[src/rtl/gpr_wb.sv]
`default_nettype none
// ============================================================================
// Module   : gpr_wb
// Brief    : GPR writeback arbiter. It merges ALU results with a queue of load
//            results onto a single register-file write port, applies a
//            starvation guard to the load queue, and keeps a scoreboard of
//            pending loads.
// Revision : 1.0 - initial release
// ============================================================================
module gpr_wb #(
  parameter int LQ_DEPTH   = 4,
  parameter int STARVE_MAX = 4
) (
  input  logic        clk,
  input  logic        rst_n,
  // ALU writeback source
  input  logic        alu_wb_val,
  input  logic [4:0]  alu_wb_adr,
  input  logic [31:0] alu_wb_dat,
  output logic        alu_wb_rdy,
  // load writeback source (queued)
  input  logic        ld_wb_val,
  input  logic [4:0]  ld_wb_adr,
  input  logic [31:0] ld_wb_dat,
  output logic        ld_wb_rdy,
  // register-file write port
  output logic        wr_en_0,
  output logic [4:0]  wr_adr_0,
  output logic [31:0] wr_dat_0,
  // load issue / scoreboard
  input  logic        iss_val,
  input  logic [4:0]  iss_adr,
  output logic [31:0] busy,
  output logic        sb_err
);

  // A depth of 1 still needs a 1-bit pointer so that the arrays index cleanly.
  localparam int PTR_W = (LQ_DEPTH > 1) ? $clog2(LQ_DEPTH) : 1;
  localparam int CNT_W = $clog2(LQ_DEPTH) + 1;
  localparam int STV_W = (STARVE_MAX > 0) ? $clog2(STARVE_MAX + 1) : 1;

  localparam logic [CNT_W-1:0] DEPTH_C  = CNT_W'(LQ_DEPTH);
  localparam logic [STV_W-1:0] STARVE_C = STV_W'(STARVE_MAX);
  localparam logic [PTR_W-1:0] PTR_ONE  = PTR_W'(1);
  localparam logic [CNT_W-1:0] CNT_ONE  = CNT_W'(1);
  localparam logic [STV_W-1:0] STV_ONE  = STV_W'(1);

  // --------------------------------------------------------------------------
  // State
  // --------------------------------------------------------------------------
  logic [4:0]       q_adr_q [LQ_DEPTH];
  logic [31:0]      q_dat_q [LQ_DEPTH];
  logic [4:0]       q_adr_d [LQ_DEPTH];
  logic [31:0]      q_dat_d [LQ_DEPTH];
  logic [PTR_W-1:0] rd_ptr_q, rd_ptr_d;
  logic [PTR_W-1:0] wr_ptr_q, wr_ptr_d;
  logic [CNT_W-1:0] cnt_q, cnt_d;
  logic [STV_W-1:0] starve_q, starve_d;
  logic             alu_rdy_q, alu_rdy_d;
  logic             wr_en_q, wr_en_d;
  logic [4:0]       wr_adr_q, wr_adr_d;
  logic [31:0]      wr_dat_q, wr_dat_d;
  logic [31:0]      busy_q, busy_d;
  logic             sb_err_q, sb_err_d;

  // --------------------------------------------------------------------------
  // Arbitration signals
  // --------------------------------------------------------------------------
  logic        alu_sel;
  logic        q_empty;
  logic        q_has_room;
  logic        push;
  logic        pop;
  logic [4:0]  head_adr;
  logic [31:0] head_dat;

  // Source select: an accepted ALU result always wins, otherwise drain the queue.
  always_comb begin
    q_empty    = (cnt_q == '0);
    q_has_room = (cnt_q < DEPTH_C);
    alu_sel    = alu_wb_val & alu_rdy_q;
    push       = ld_wb_val & q_has_room;
    pop        = ~alu_sel & ~q_empty;
    head_adr   = q_adr_q[rd_ptr_q];
    head_dat   = q_dat_q[rd_ptr_q];
  end

  // Queue storage and pointers; the head is read from registered state only,
  // so a load pushed this cycle cannot be popped before the next one.
  always_comb begin
    q_adr_d  = q_adr_q;
    q_dat_d  = q_dat_q;
    wr_ptr_d = wr_ptr_q;
    rd_ptr_d = rd_ptr_q;
    cnt_d    = cnt_q;
    if (push) begin
      q_adr_d[wr_ptr_q] = ld_wb_adr;
      q_dat_d[wr_ptr_q] = ld_wb_dat;
      wr_ptr_d          = wr_ptr_q + PTR_ONE;
    end
    if (pop) begin
      rd_ptr_d = rd_ptr_q + PTR_ONE;
    end
    case ({push, pop})
      2'b10:   cnt_d = cnt_q + CNT_ONE;
      2'b01:   cnt_d = cnt_q - CNT_ONE;
      default: cnt_d = cnt_q;
    endcase
  end

  // Starvation guard: count ALU wins against a waiting queue, then block the
  // ALU for one cycle so the queue head is forced out.
  always_comb begin
    starve_d = starve_q;
    if (pop || q_empty) begin
      starve_d = '0;
    end else if (alu_sel && (starve_q != STARVE_C)) begin
      starve_d = starve_q + STV_ONE;
    end
    alu_rdy_d = (starve_d != STARVE_C);
  end

  // Write-port register: the address and data hold their last values when idle.
  always_comb begin
    wr_en_d  = 1'b0;
    wr_adr_d = wr_adr_q;
    wr_dat_d = wr_dat_q;
    if (alu_sel) begin
      wr_en_d  = 1'b1;
      wr_adr_d = alu_wb_adr;
      wr_dat_d = alu_wb_dat;
    end else if (pop) begin
      wr_en_d  = 1'b1;
      wr_adr_d = head_adr;
      wr_dat_d = head_dat;
    end
  end

  // Scoreboard: a load write clears its GPR, and an issue (applied last) sets it.
  // Hazards latch into the sticky error flag without blocking the write.
  always_comb begin
    busy_d = busy_q;
    if (pop) begin
      busy_d[head_adr] = 1'b0;
    end
    if (iss_val) begin
      busy_d[iss_adr] = 1'b1;
    end
    sb_err_d = sb_err_q
             | (iss_val & busy_q[iss_adr])
             | (alu_sel & busy_q[alu_wb_adr]);
  end

  // Register all state; reset empties the queue and drops in-flight writes.
  always_ff @(posedge clk or negedge rst_n) begin
    if (!rst_n) begin
      for (int i = 0; i < LQ_DEPTH; i++) begin
        q_adr_q[i] <= '0;
        q_dat_q[i] <= '0;
      end
      rd_ptr_q  <= '0;
      wr_ptr_q  <= '0;
      cnt_q     <= '0;
      starve_q  <= '0;
      alu_rdy_q <= 1'b1;
      wr_en_q   <= 1'b0;
      wr_adr_q  <= '0;
      wr_dat_q  <= '0;
      busy_q    <= '0;
      sb_err_q  <= 1'b0;
    end else begin
      q_adr_q   <= q_adr_d;
      q_dat_q   <= q_dat_d;
      rd_ptr_q  <= rd_ptr_d;
      wr_ptr_q  <= wr_ptr_d;
      cnt_q     <= cnt_d;
      starve_q  <= starve_d;
      alu_rdy_q <= alu_rdy_d;
      wr_en_q   <= wr_en_d;
      wr_adr_q  <= wr_adr_d;
      wr_dat_q  <= wr_dat_d;
      busy_q    <= busy_d;
      sb_err_q  <= sb_err_d;
    end
  end

  // Output drive.
  assign alu_wb_rdy = alu_rdy_q;
  assign ld_wb_rdy  = q_has_room;
  assign wr_en_0    = wr_en_q;
  assign wr_adr_0   = wr_adr_q;
  assign wr_dat_0   = wr_dat_q;
  assign busy       = busy_q;
  assign sb_err     = sb_err_q;

endmodule
`default_nettype wire

[config.mk]
export PLATFORM = asap7
export DESIGN_NAME = gpr_wb
export DESIGN_NICKNAME = d
export VERILOG_FILES = /design/src/rtl/gpr_wb.sv
export SDC_FILE = /design/constraint.sdc
export NUM_CORES = 1
export LEC_CHECK = 0
export BUFFER_PORTS_ARGS = -buffer_cell BUFx3_ASAP7_75t_R
export CORE_MARGIN = 0.5
export CORE_UTILIZATION = 48
export CORNER = WC
export DETAILED_ROUTE_END_ITERATION = 6
export PLACE_DENSITY = 0.72
export SLEW_MARGIN = 20
export SYNTH_ARGS = -nofsm -noshare
export SYNTH_HDL_FRONTEND = slang
export SYNTH_SLANG_ARGS = --single-unit
[constraint.sdc]
# times in ps, capacitances in fF
create_clock -name clk -period 920 [get_ports clk]
set_input_delay 138 -clock clk [delete_from_list [all_inputs] [get_ports clk]]
set_output_delay 138 -clock clk [all_outputs]
set_load 0.5 [all_outputs]
==> results of run 1 <==
## synth_stat cells (2+ instances only)
library cell  count
AO32x1            2
OR4x1             5
AOI21x1          21
BUFx2            66
AND2x4            2
NAND2x1         118
AND3x4            2
OR3x1            44
AO21x1          226
XNOR2x2           4
NOR2x2            3
OR5x1             2
AND4x1            3
AND3x1           27
BUFx3             5
BUFx4f            5
DFFASRHQNx1     230
NOR2x1           83
AND2x2           75
OA211x2         129
BUFx6f            3
XOR2x2            4
AND3x2            5
BUFx12f           4
OR2x2             7
INVx1           165
OA21x2           26
## metrics by stage
| step | std cells | setup slack [ps] | hold slack [ps] |
|---|---|---|---|
| after detailed placement | 1741 | 294 | 102 |
| after global placement | 1737 | 305 | 102 |
| after CTS | 1793 | 291 | 13.3 |
| after floorplan | 1505 | 455 | 95.2 |
| final | 1801 | 339 | 17.3 |
| after global routing | 1801 | 324 | 4.34 |
## sequential cells by signal, indices dropped and copies added, names as in the netlist
| name | cells |
|---|---|
| starve_q | 3 |
| q_adr_q | 20 |
| wr_adr_0 | 5 |
| sb_err | 1 |
| busy | 32 |
| rd_ptr_q | 2 |
| alu_wb_rdy | 1 |
| wr_dat_0 | 32 |
| wr_en_0 | 1 |
| wr_ptr_q | 2 |
| q_dat_q | 128 |
| cnt_q | 3 |
## power by group
part	internal, mW	switching, mW	total (mW)	leakage [nW]
Clock	0.137	0.0822	0.219	159
Sequential	0.401	0.0737	0.476	555
Combinational	0.355	0.274	0.630	1230
Total	0.894	0.430	1.33	1940
## cells by family after synthesis
logic type,Yosys count,synth area share [%]
AOI/OAI and AO/OA,409,22.9
and+or+nand+nor,378,19.1
buffers and inverters,250,8.25
DFF,230,49.0
xor gates and xnor gates,8,0.721
other,1,0.0246
## layout make-up
type                       instances  area, um2
clock buffer                      51       8.44
fill                            1940        157
inverter                         167       7.38
multi-input combinational        795       76.0
sequential                       230       87.2
tap                              142       4.14
tie                              230       10.1
timing repair buffer             186       17.6
## worst max-delay path: cells and delay by family (launching register included)
family / cells / cell delay (ps)
and+or+nand+nor: 3 / 258
buffers and inverters: 1 / 129
DFF: 1 / 129
AOI/OAI and AO/OA: 1 / 39
## routing by layer
metal / vias up / global-route usage, % / wire, um / part of all wire [%]
M1: 4741 / - / - / -
M2: 7081 / 28.0 / 1410 / 37
M3: 954 / 22.3 / 1800 / 47
M4: 132 / 2.13 / 481 / 13
M5: 2 / 2.14 / 108 / 2.8
M6: 0 / 0 / 0 / 0
M7: - / 0 / 0 / 0
## path summary, 6_finish.rpt
kind	endpoint	depth (start not counted)	start
min in group asynchronous	wr_dat_0[25]	2	rst_n
max in group asynchronous	q_dat_q[36]	5	rst_n
worst max register to register	q_dat_q[126]	5	cnt_q[2]
worst min register to register	q_adr_q[16]	2	q_adr_q[16]
worst max-delay path	q_dat_q[126]	5	cnt_q[2]
worst min-delay path	wr_dat_0[21]	2	alu_wb_dat[21]
==> results.py, run 1 <==
metrics = {
    "cells_and_area": {
        "diodes": 0,
        "final_core_util_pct": 57.4,
        "syn2layout_area_growth_pct": 18.5,
        "layout.nets": 1722,
        "mostFrequentLayoutCells": "DFFASRHQNx1, TIEHIx1, AO21x1, INVx1, BUFx3",
        "drive_gt1_share_pct": 30.1,
        "stdcell_area_um2": 211,
    },
    "synthesis": {
        "ys_types": 37,
        "synthesis.area_um2": 178,
        "synth_ff_type": "DFFASRHQNx1",
        "synth_area_leader_cell": "DFFASRHQNx1",
        "yosys_warnings": 1,
        "synth_area_per_cell_um2": 0.139,
        "ys_ff_latch": 230,
        "yosys-top-cells-area": "DFFASRHQNx1, AO21x1, OA211x2",
        "synth_top_area_share_pct": 49.0,
        "seq_area_frac_synth_pct": 49.0,
        "synth_cells": 1276,
        "async_flop_share_pct": 100,
    },
    "clock_network": {
        "cts-root-buf": "BUFx4",
        "post_cts_resized": 0,
        "cts_tree": "done",
        "postCtsSetupBuffers": 0,
        "numCtsBuffers": 28,
        "clk_path_buf_depth": 3,
        "cts-hold-fix-buffers": 1,
        "clock_latency_ps": 147,
        "path_clk_slew_ps": 24,
        "cts_max_level": 1,
        "cts.sinks": 230,
    },
    "die": {
        "rows": 71,
        "die_y_um": 20.3,
        "start_util_pct": 48.4,
        "io_pins": 157,
        "die_area_um2": 410,
        "fp.dieW_um": 20.3,
        "core-area_um2": 367,
    },
    "grt": {
        "grt_pass1_vias": 11674,
        "grt_pass1_wl_um": 5970,
        "grt_max_degree": 85,
        "grt.overflow.total": 0,
        "grt_use_total_pct": 11.1,
    },
    "sta": {
        "timing.final.crit_share_pct": 63.2,
        "worst_pin_slew_ps": 234,
        "relSlewSlack_pct": 26.7,
        "setup_violations": 0,
        "rsz0062_at_grt": "no",
        "final-hold-violation-count": 0,
        "maxSlewViolCount": 0,
        "fin_skew_ps": 10.8,
        "timing.final.crit_period_ps": 581,
        "fmax_mhz": 1720,
        "tns_ps": 0,
    },
    "critical_path": {
        "end_kind": "flip-flop",
        "worst_path_largest_cell_delay_ps": 133,
        "crit_type": "reg -> reg",
        "critPathMaxFanout": 31,
        "path_cells": "AND3x1 > AND2x2 > BUFx2 > NOR2x1 > AO21x1",
        "critPathSlowestCell": "AND2x2",
        "critPathRequiredTime_ps": 1058,
        "start_kind": "flip-flop",
        "r2r_slack_ps": 339,
        "worstPathArrival_ps": 719,
    },
    "job": {
        "maxCapViolations": 0,
    },
    "route": {
        "final_antenna_net_count": 0,
        "vias_per_cell": 7.17,
        "vias": 12910,
        "dr.pass1.iters": 4,
        "drc": 0,
        "avgRoutedWirePerCell_um": 2.11,
        "drt_wl_total_um": 3800,
        "drtIter0Drc": 302,
    },
    "placement": {
        "dp_hpwl_um": 2510,
        "portBuffers": 156,
        "placed_cell_area_um2": 201,
        "place_congestion": 0.568,
    },
    "power": {
        "finalPower_mw": 1.33,
        "powerDensity_nw_per_um2": 6280,
        "p_leak_nw": 1940,
        "ir_drop_mv": 1.86,
    },
    "hold_path": {
        "worst_hold_path_type": "in -> reg",
    },
    "status": {
        "status": "completed",
    },
}
(Power assumes the default switching activity.)
==> run 2, diff against run 1 <==
clock period = 580 ps   (was 920 ps; I/O delays follow)
==> run 2 against run 1 <==
Net effect:
- via count is 6.3% higher
- largest power group unchanged
- first-iteration DRC count is 16% lower
- sequential power is 59% higher
- flip-flop and latch count stayed put
- clock skew is 3.6 ps higher
==> results.py, run 2 (synthesis gave the netlist of run 1 again) <==
metrics = {
    "die": {
        "fp.dieW_um": 20.3,
        "io_pins": 157,
        "rows": 71,
        "core-area_um2": 367,
        "die_y_um": 20.3,
        "die_area_um2": 410,
        "start_util_pct": 48.4,
    },
    "route": {
        "final_antenna_net_count": 0,
        "vias_per_cell": 6.99,
        "vias": 13728,
        "drt_wl_total_um": 4100,
        "avgRoutedWirePerCell_um": 2.09,
        "drtIter0Drc": 255,
        "wl_m2_um": 1440,
        "dr.pass1.iters": 4,
        "drc": 0,
        "wl_m4_um": 516,
        "dr_wl_m3_um": 2050,
    },
    "clock_network": {
        "numCtsBuffers": 29,
        "clock_latency_ps": 148,
        "cts-hold-fix-buffers": 156,
        "cts.sinks": 230,
        "clk_path_buf_depth": 3,
        "path_clk_slew_ps": 24,
        "cts_tree": "done",
        "cts-root-buf": "BUFx4",
        "postCtsSetupBuffers": 0,
        "cts_max_level": 1,
    },
    "cells_and_area": {
        "stdcell_area_um2": 222,
        "largest_register_ffs": 128,
        "n_fill_cell": 1967,
        "final_core_util_pct": 60.4,
        "layout.nets": 1886,
        "mostFrequentLayoutCells": "DFFASRHQNx1, TIEHIx1, AO21x1, BUFx2, BUFx3",
        "drive_gt1_share_pct": 36.4,
        "syn2layout_area_growth_pct": 24.7,
        "diodes": 0,
        "top_register": "q_dat_q",
        "instances_no_fill": 1965,
    },
    "sta": {
        "tns_ps": 0,
        "setup_violations": 0,
        "final-hold-violation-count": 0,
        "maxSlewViolCount": 0,
        "worst_pin_slew_ps": 205,
        "relSlewSlack_pct": 35.8,
        "timing.final.crit_share_pct": 97.0,
        "rsz0062_at_grt": "no",
        "fin_hold_ws_ps": 12.3,
        "fin_skew_ps": 14.3,
        "fmax_mhz": 1780,
        "timing.final.crit_period_ps": 562,
    },
    "placement": {
        "place_congestion": 0.566,
        "portBuffers": 156,
        "placed_cell_area_um2": 202,
        "dp_hpwl_um": 2550,
        "placed_cells": 1750,
    },
    "critical_path": {
        "reg2reg_depth": 8,
        "regToRegEndpoint": "busy[16]",
        "end_kind": "flip-flop",
        "worstPathArrival_ps": 680,
        "critPathMaxFanout": 13,
        "r2r_slack_ps": 18,
        "crit_type": "reg -> reg",
        "critPathSlowestCell": "DFFASRHQNx1",
        "worstReg2RegStart": "rd_ptr_q[0]",
        "cp.buffers_inverters": 3,
        "critPathRequiredTime_ps": 698,
        "worst_path_largest_cell_delay_ps": 156,
        "path_cells": "BUFx2 > AO21x1 > AO21x1 > INVx1 > AND3x4 > NAND2x1 > AO32x1 > BUFx2",
        "start_kind": "flip-flop",
        "cpLargestDelayFamily": "flip-flops",
    },
    "grt": {
        "grt.overflow.total": 0,
        "grt_pass1_wl_um": 6420,
        "grt_max_degree": 76,
        "grt_use_total_pct": 12.1,
        "grt_pass1_vias": 12529,
    },
    "hold_path": {
        "hold_end": "wr_adr_0[1]",
        "hp-start": "alu_wb_adr[1]",
        "hold_depth": 3,
        "worst_hold_path_type": "in -> reg",
    },
    "power": {
        "p_leak_nw": 2080,
        "powerDensity_nw_per_um2": 9470,
        "ir_drop_mv": 3.54,
    },
    "status": {
        "status": "completed",
    },
    "job": {
        "maxCapViolations": 0,
    },
}
## run 2: layer usage
| layer | vias up | GRT usage, % | part of all wire (%) |
|---|---|---|---|
| M1 | 5069 | - | - |
| M2 | 7528 | 29.5 | 35 |
| M3 | 1010 | 25.1 | 50 |
| M4 | 121 | 2.28 | 13 |
| M5 | 0 | 2.01 | 2.3 |
| M6 | 0 | 0 | 0 |
| M7 | - | 0 | 0 |
## run 2: report_power, final
| group | switching [mW] | internal (mW) | leakage [nW] |
|---|---|---|---|
| Clock | 0.131 | 0.203 | 148 |
| Sequential | 0.119 | 0.637 | 555 |
| Combinational | 0.439 | 0.571 | 1380 |
| Total | 0.689 | 1.41 | 2080 |
## run 2: area by class of cell
type	instances	area (um2)	share of cell area, %
Timing Repair Buffer	349	29.0	13.1
Tap cell	142	4.14	1.87
Clock inverter	1	0.0729	0.0329
Inverter	167	7.38	3.33
Sequential cell	230	87.2	39.3
Clock buffer	51	7.98	3.59
Multi-Input combinational cell	795	76.0	34.3
Tie cell	230	10.1	4.53
## run 2: how the worst max path moves through the flow
| stage | from | endpoint | slack, ps | cells after the start |
|---|---|---|---|---|
| floorplan | cnt_q[2] | busy[16] | 118 | 8 |
| global placement | rd_ptr_q[0] | wr_dat_0[1] | 54 | 7 |
| detailed placement | rd_ptr_q[0] | wr_dat_0[1] | 49 | 7 |
| CTS | rd_ptr_q[0] | busy[16] | 29 | 8 |
| global route | rd_ptr_q[0] | busy[16] | 5 | 8 |
| finish | rd_ptr_q[0] | busy[16] | 18 | 8 |
## run 2: worst register-to-register path, stage by stage (launching register included)
cell         delay, ps
DFFASRHQNx1        156
BUFx2               64
AO21x1              29
AO21x1              82
INVx1               52
AND3x4              63
NAND2x1             19
AO32x1              41
BUFx2               27
## run 2: through the flow
stage	total power, mW	setup slack, ps
6_report	2.10	17.5
5_1_grt	2.18	4.69
4_1_cts	2.10	28.8
3_5_place_dp	1.75	49.2
3_3_place_gp	1.74	53.6
2_1_floorplan	1.57	118
==> run 3, diff against run 2 <==
--- a/config.mk
+++ b/config.mk
@@ -12,4 +12,5 @@
 export DETAILED_ROUTE_END_ITERATION = 6
 export PLACE_DENSITY = 0.72
+export RECOVER_POWER = 100
 export SLEW_MARGIN = 20
 export SYNTH_ARGS = -nofsm -noshare
==> constraint.sdc (replaced) <==
# times in ps, capacitances in fF
create_clock -name clk -period 580 [get_ports clk]
set_input_delay 87 -clock clk [delete_from_list [all_inputs] [get_ports clk]]
set_output_delay 87 -clock clk [all_outputs]
set_load 5 [all_outputs]
==> run 3 against run 2 <==
Net effect:
- the flow now finishes with violations (slew limit)
- critical path depth unchanged
- non-clock buffer count is the same
- hold slack better by 0.95 ps
- clock power hardly changed
- core utilization down 0.57 points
- clock-buffer cell count unchanged
- setup slack better by 2.9 ps
- global-route usage unchanged
- total power rose by 3.7%
- clock skew down 0.56 ps
- via count increased by 0.21%
- critical path type unchanged
- critical endpoint unchanged
- highest routed layer unchanged
==> results.py, run 3 (synthesis gave the netlist of run 1 again) <==
metrics = {
    "grt": {
        "grt_max_degree": 76,
        "grt_pass1_vias": 12529,
        "grt_use_total_pct": 12.1,
        "grt_pass1_wl_um": 6420,
        "grt.overflow.total": 0,
    },
    "cells_and_area": {
        "drive_gt1_share_pct": 36.3,
        "layout.nets": 1886,
        "multiInputGateArea_um2": 75.9,
        "syn2layout_area_growth_pct": 23.5,
        "top_register": "q_dat_q",
        "diodes": 0,
        "final_common_cell": "BUFx2",
        "n_fill_cell": 2016,
        "largest_register_ffs": 128,
        "mostFrequentLayoutCells": "BUFx2, DFFASRHQNx1, TIEHIx1, AO21x1, INVx1",
        "regArea_um2": 87.2,
    },
    "power": {
        "p_leak_nw": 2010,
        "comb_power_share_pct": 50.0,
        "powerDensity_nw_per_um2": 9920,
        "p_switching_mw": 0.789,
        "finalPower_mw": 2.18,
        "p_seq_share_pct": 34.7,
        "ir_drop_mv": 3.56,
        "p_int_mw": 1.39,
        "swShare_pct": 36.2,
        "clock_power_share_pct": 15.3,
    },
    "critical_path": {
        "critPathRequiredTime_ps": 697,
        "crit_type": "reg -> reg",
        "worstReg2RegStart": "rd_ptr_q[0]",
        "critPathMaxFanout": 13,
        "reg2reg_depth": 8,
        "regToRegEndpoint": "busy[16]",
        "worstPathArrival_ps": 676,
        "start_kind": "flip-flop",
        "end_kind": "flip-flop",
        "r2r_slack_ps": 20,
    },
    "sta": {
        "rsz0062_at_grt": "no",
        "timing.final.crit_period_ps": 560,
        "setup_violations": 0,
        "final-hold-violation-count": 0,
        "maxSlewViolCount": 176,
        "worst_pin_slew_ps": 527,
        "timing.final.crit_share_pct": 96.5,
        "fmax_mhz": 1790,
        "fin_skew_ps": 13.8,
        "tns_ps": 0,
        "relSlewSlack_pct": -64.8,
    },
    "route": {
        "drc": 0,
        "dr.pass1.iters": 3,
        "drtIter0Drc": 241,
        "vias": 13757,
        "drt_wl_total_um": 4110,
        "vias_per_cell": 7.00,
        "wl_m2_um": 1460,
        "dr_wl_m3_um": 2060,
        "avgRoutedWirePerCell_um": 2.09,
        "wl_m4_um": 504,
        "final_antenna_net_count": 0,
    },
    "job": {
        "maxCapViolations": 0,
    },
    "placement": {
        "place_congestion": 0.566,
        "dp_hpwl_um": 2550,
        "portBuffers": 156,
    },
    "clock_network": {
        "clock_latency_ps": 148,
        "postCtsSetupBuffers": 0,
        "clk_path_buf_depth": 3,
        "cts-hold-fix-buffers": 156,
        "numCtsBuffers": 29,
        "cts-root-buf": "BUFx4",
        "path_clk_slew_ps": 24,
        "cts.sinks": 230,
        "cts_tree": "done",
        "cts_max_level": 1,
    },
    "status": {
        "violations": "slew limit",
        "status": "finished with violations",
    },
    "die": {
        "die_area_um2": 410,
        "rows": 71,
        "start_util_pct": 48.4,
        "die_y_um": 20.3,
        "core-area_um2": 367,
        "fp.dieW_um": 20.3,
        "io_pins": 157,
    },
    "hold_path": {
        "hold_depth": 3,
        "hp-start": "iss_adr[3]",
        "worst_hold_path_type": "in -> reg",
        "hold_end": "busy[25]",
    },
}
==> run 3: cell types whose count changed in the layout (fill, tap and decap cells not counted), moves of 2 or more <==
cell / change
BUFx5: -2
BUFx6f: -6
BUFx2: +89
BUFx3: -79
==> run 3: layout make-up <==
| type | count | share of cell area, % |
|---|---|---|
| clock buffers | 51 | 3.63 |
| clock inverters | 1 | 0.0332 |
| inverters | 167 | 3.36 |
| multi-input cells | 795 | 34.5 |
| flip-flops and latches | 230 | 39.7 |
| well taps | 142 | 1.88 |
| tie cells | 230 | 4.58 |
| repair buffers | 349 | 12.3 |
==> run 3: critical path: stages (launching register included) <==
cell and delay [ps]:
DFFASRHQNx1 155, BUFx2 62, AO21x1 29, AO21x1 81, INVx1 45, AND3x1 58, NAND2x1 26, AO32x1 42
BUFx2 27
==> run 3: layer usage <==
| layer | GRT usage, % | part of all wire, % | up-vias |
|---|---|---|---|
| M2 | 29.5 | 35 | 7581 |
| M1 | - | - | 5069 |
| M4 | 2.28 | 12 | 126 |
| M7 | 0 | 0 | - |
| M5 | 2.01 | 2.2 | 0 |
| M3 | 25.1 | 50 | 981 |
| M6 | 0 | 0 | 0 |
==> run 3: how the worst max path moves through the flow <==
stage,from,slack (ps),to,cells past startpoint
2_1_floorplan,cnt_q[2],75,busy[16],8
3_3_place_gp,rd_ptr_q[0],54,wr_dat_0[1],7
3_5_place_dp,rd_ptr_q[0],49,wr_dat_0[1],7
4_1_cts,rd_ptr_q[0],29,busy[16],8
5_1_grt,rd_ptr_q[0],7,busy[16],8
6_report,rd_ptr_q[0],20,busy[16],8
==> run 3: through the flow <==
| step | instances | area [um2] | util, % | hold slack, ps | setup slack, ps |
|---|---|---|---|---|---|
| 4_1_cts | 1958 | 221 | 60.2 | 0.250 | 28.8 |
| 6_report | 1965 | 220 | 59.8 | 13.2 | 20.5 |
| 5_1_grt | 1965 | 220 | 59.8 | 2.21 | 7.40 |
| 3_5_place_dp | 1750 | 202 | 54.9 | 102 | 49.2 |
| 3_3_place_gp | 1750 | 202 | 54.9 | 102 | 53.6 |
| 2_1_floorplan | 1505 | 188 | - | 44.2 | 75.5 |
==> run 3: power groups by stage <==
stage / Clock, mW / Sequential, mW / Combinational, mW
after global placement: 0 / 0.761 / 1.09
after detailed placement: 0 / 0.764 / 1.09
after CTS: 0.335 / 0.756 / 1.11
after global routing: 0.348 / 0.767 / 1.14
after floorplan: 0 / 0.745 / 0.930
final: 0.334 / 0.757 / 1.09
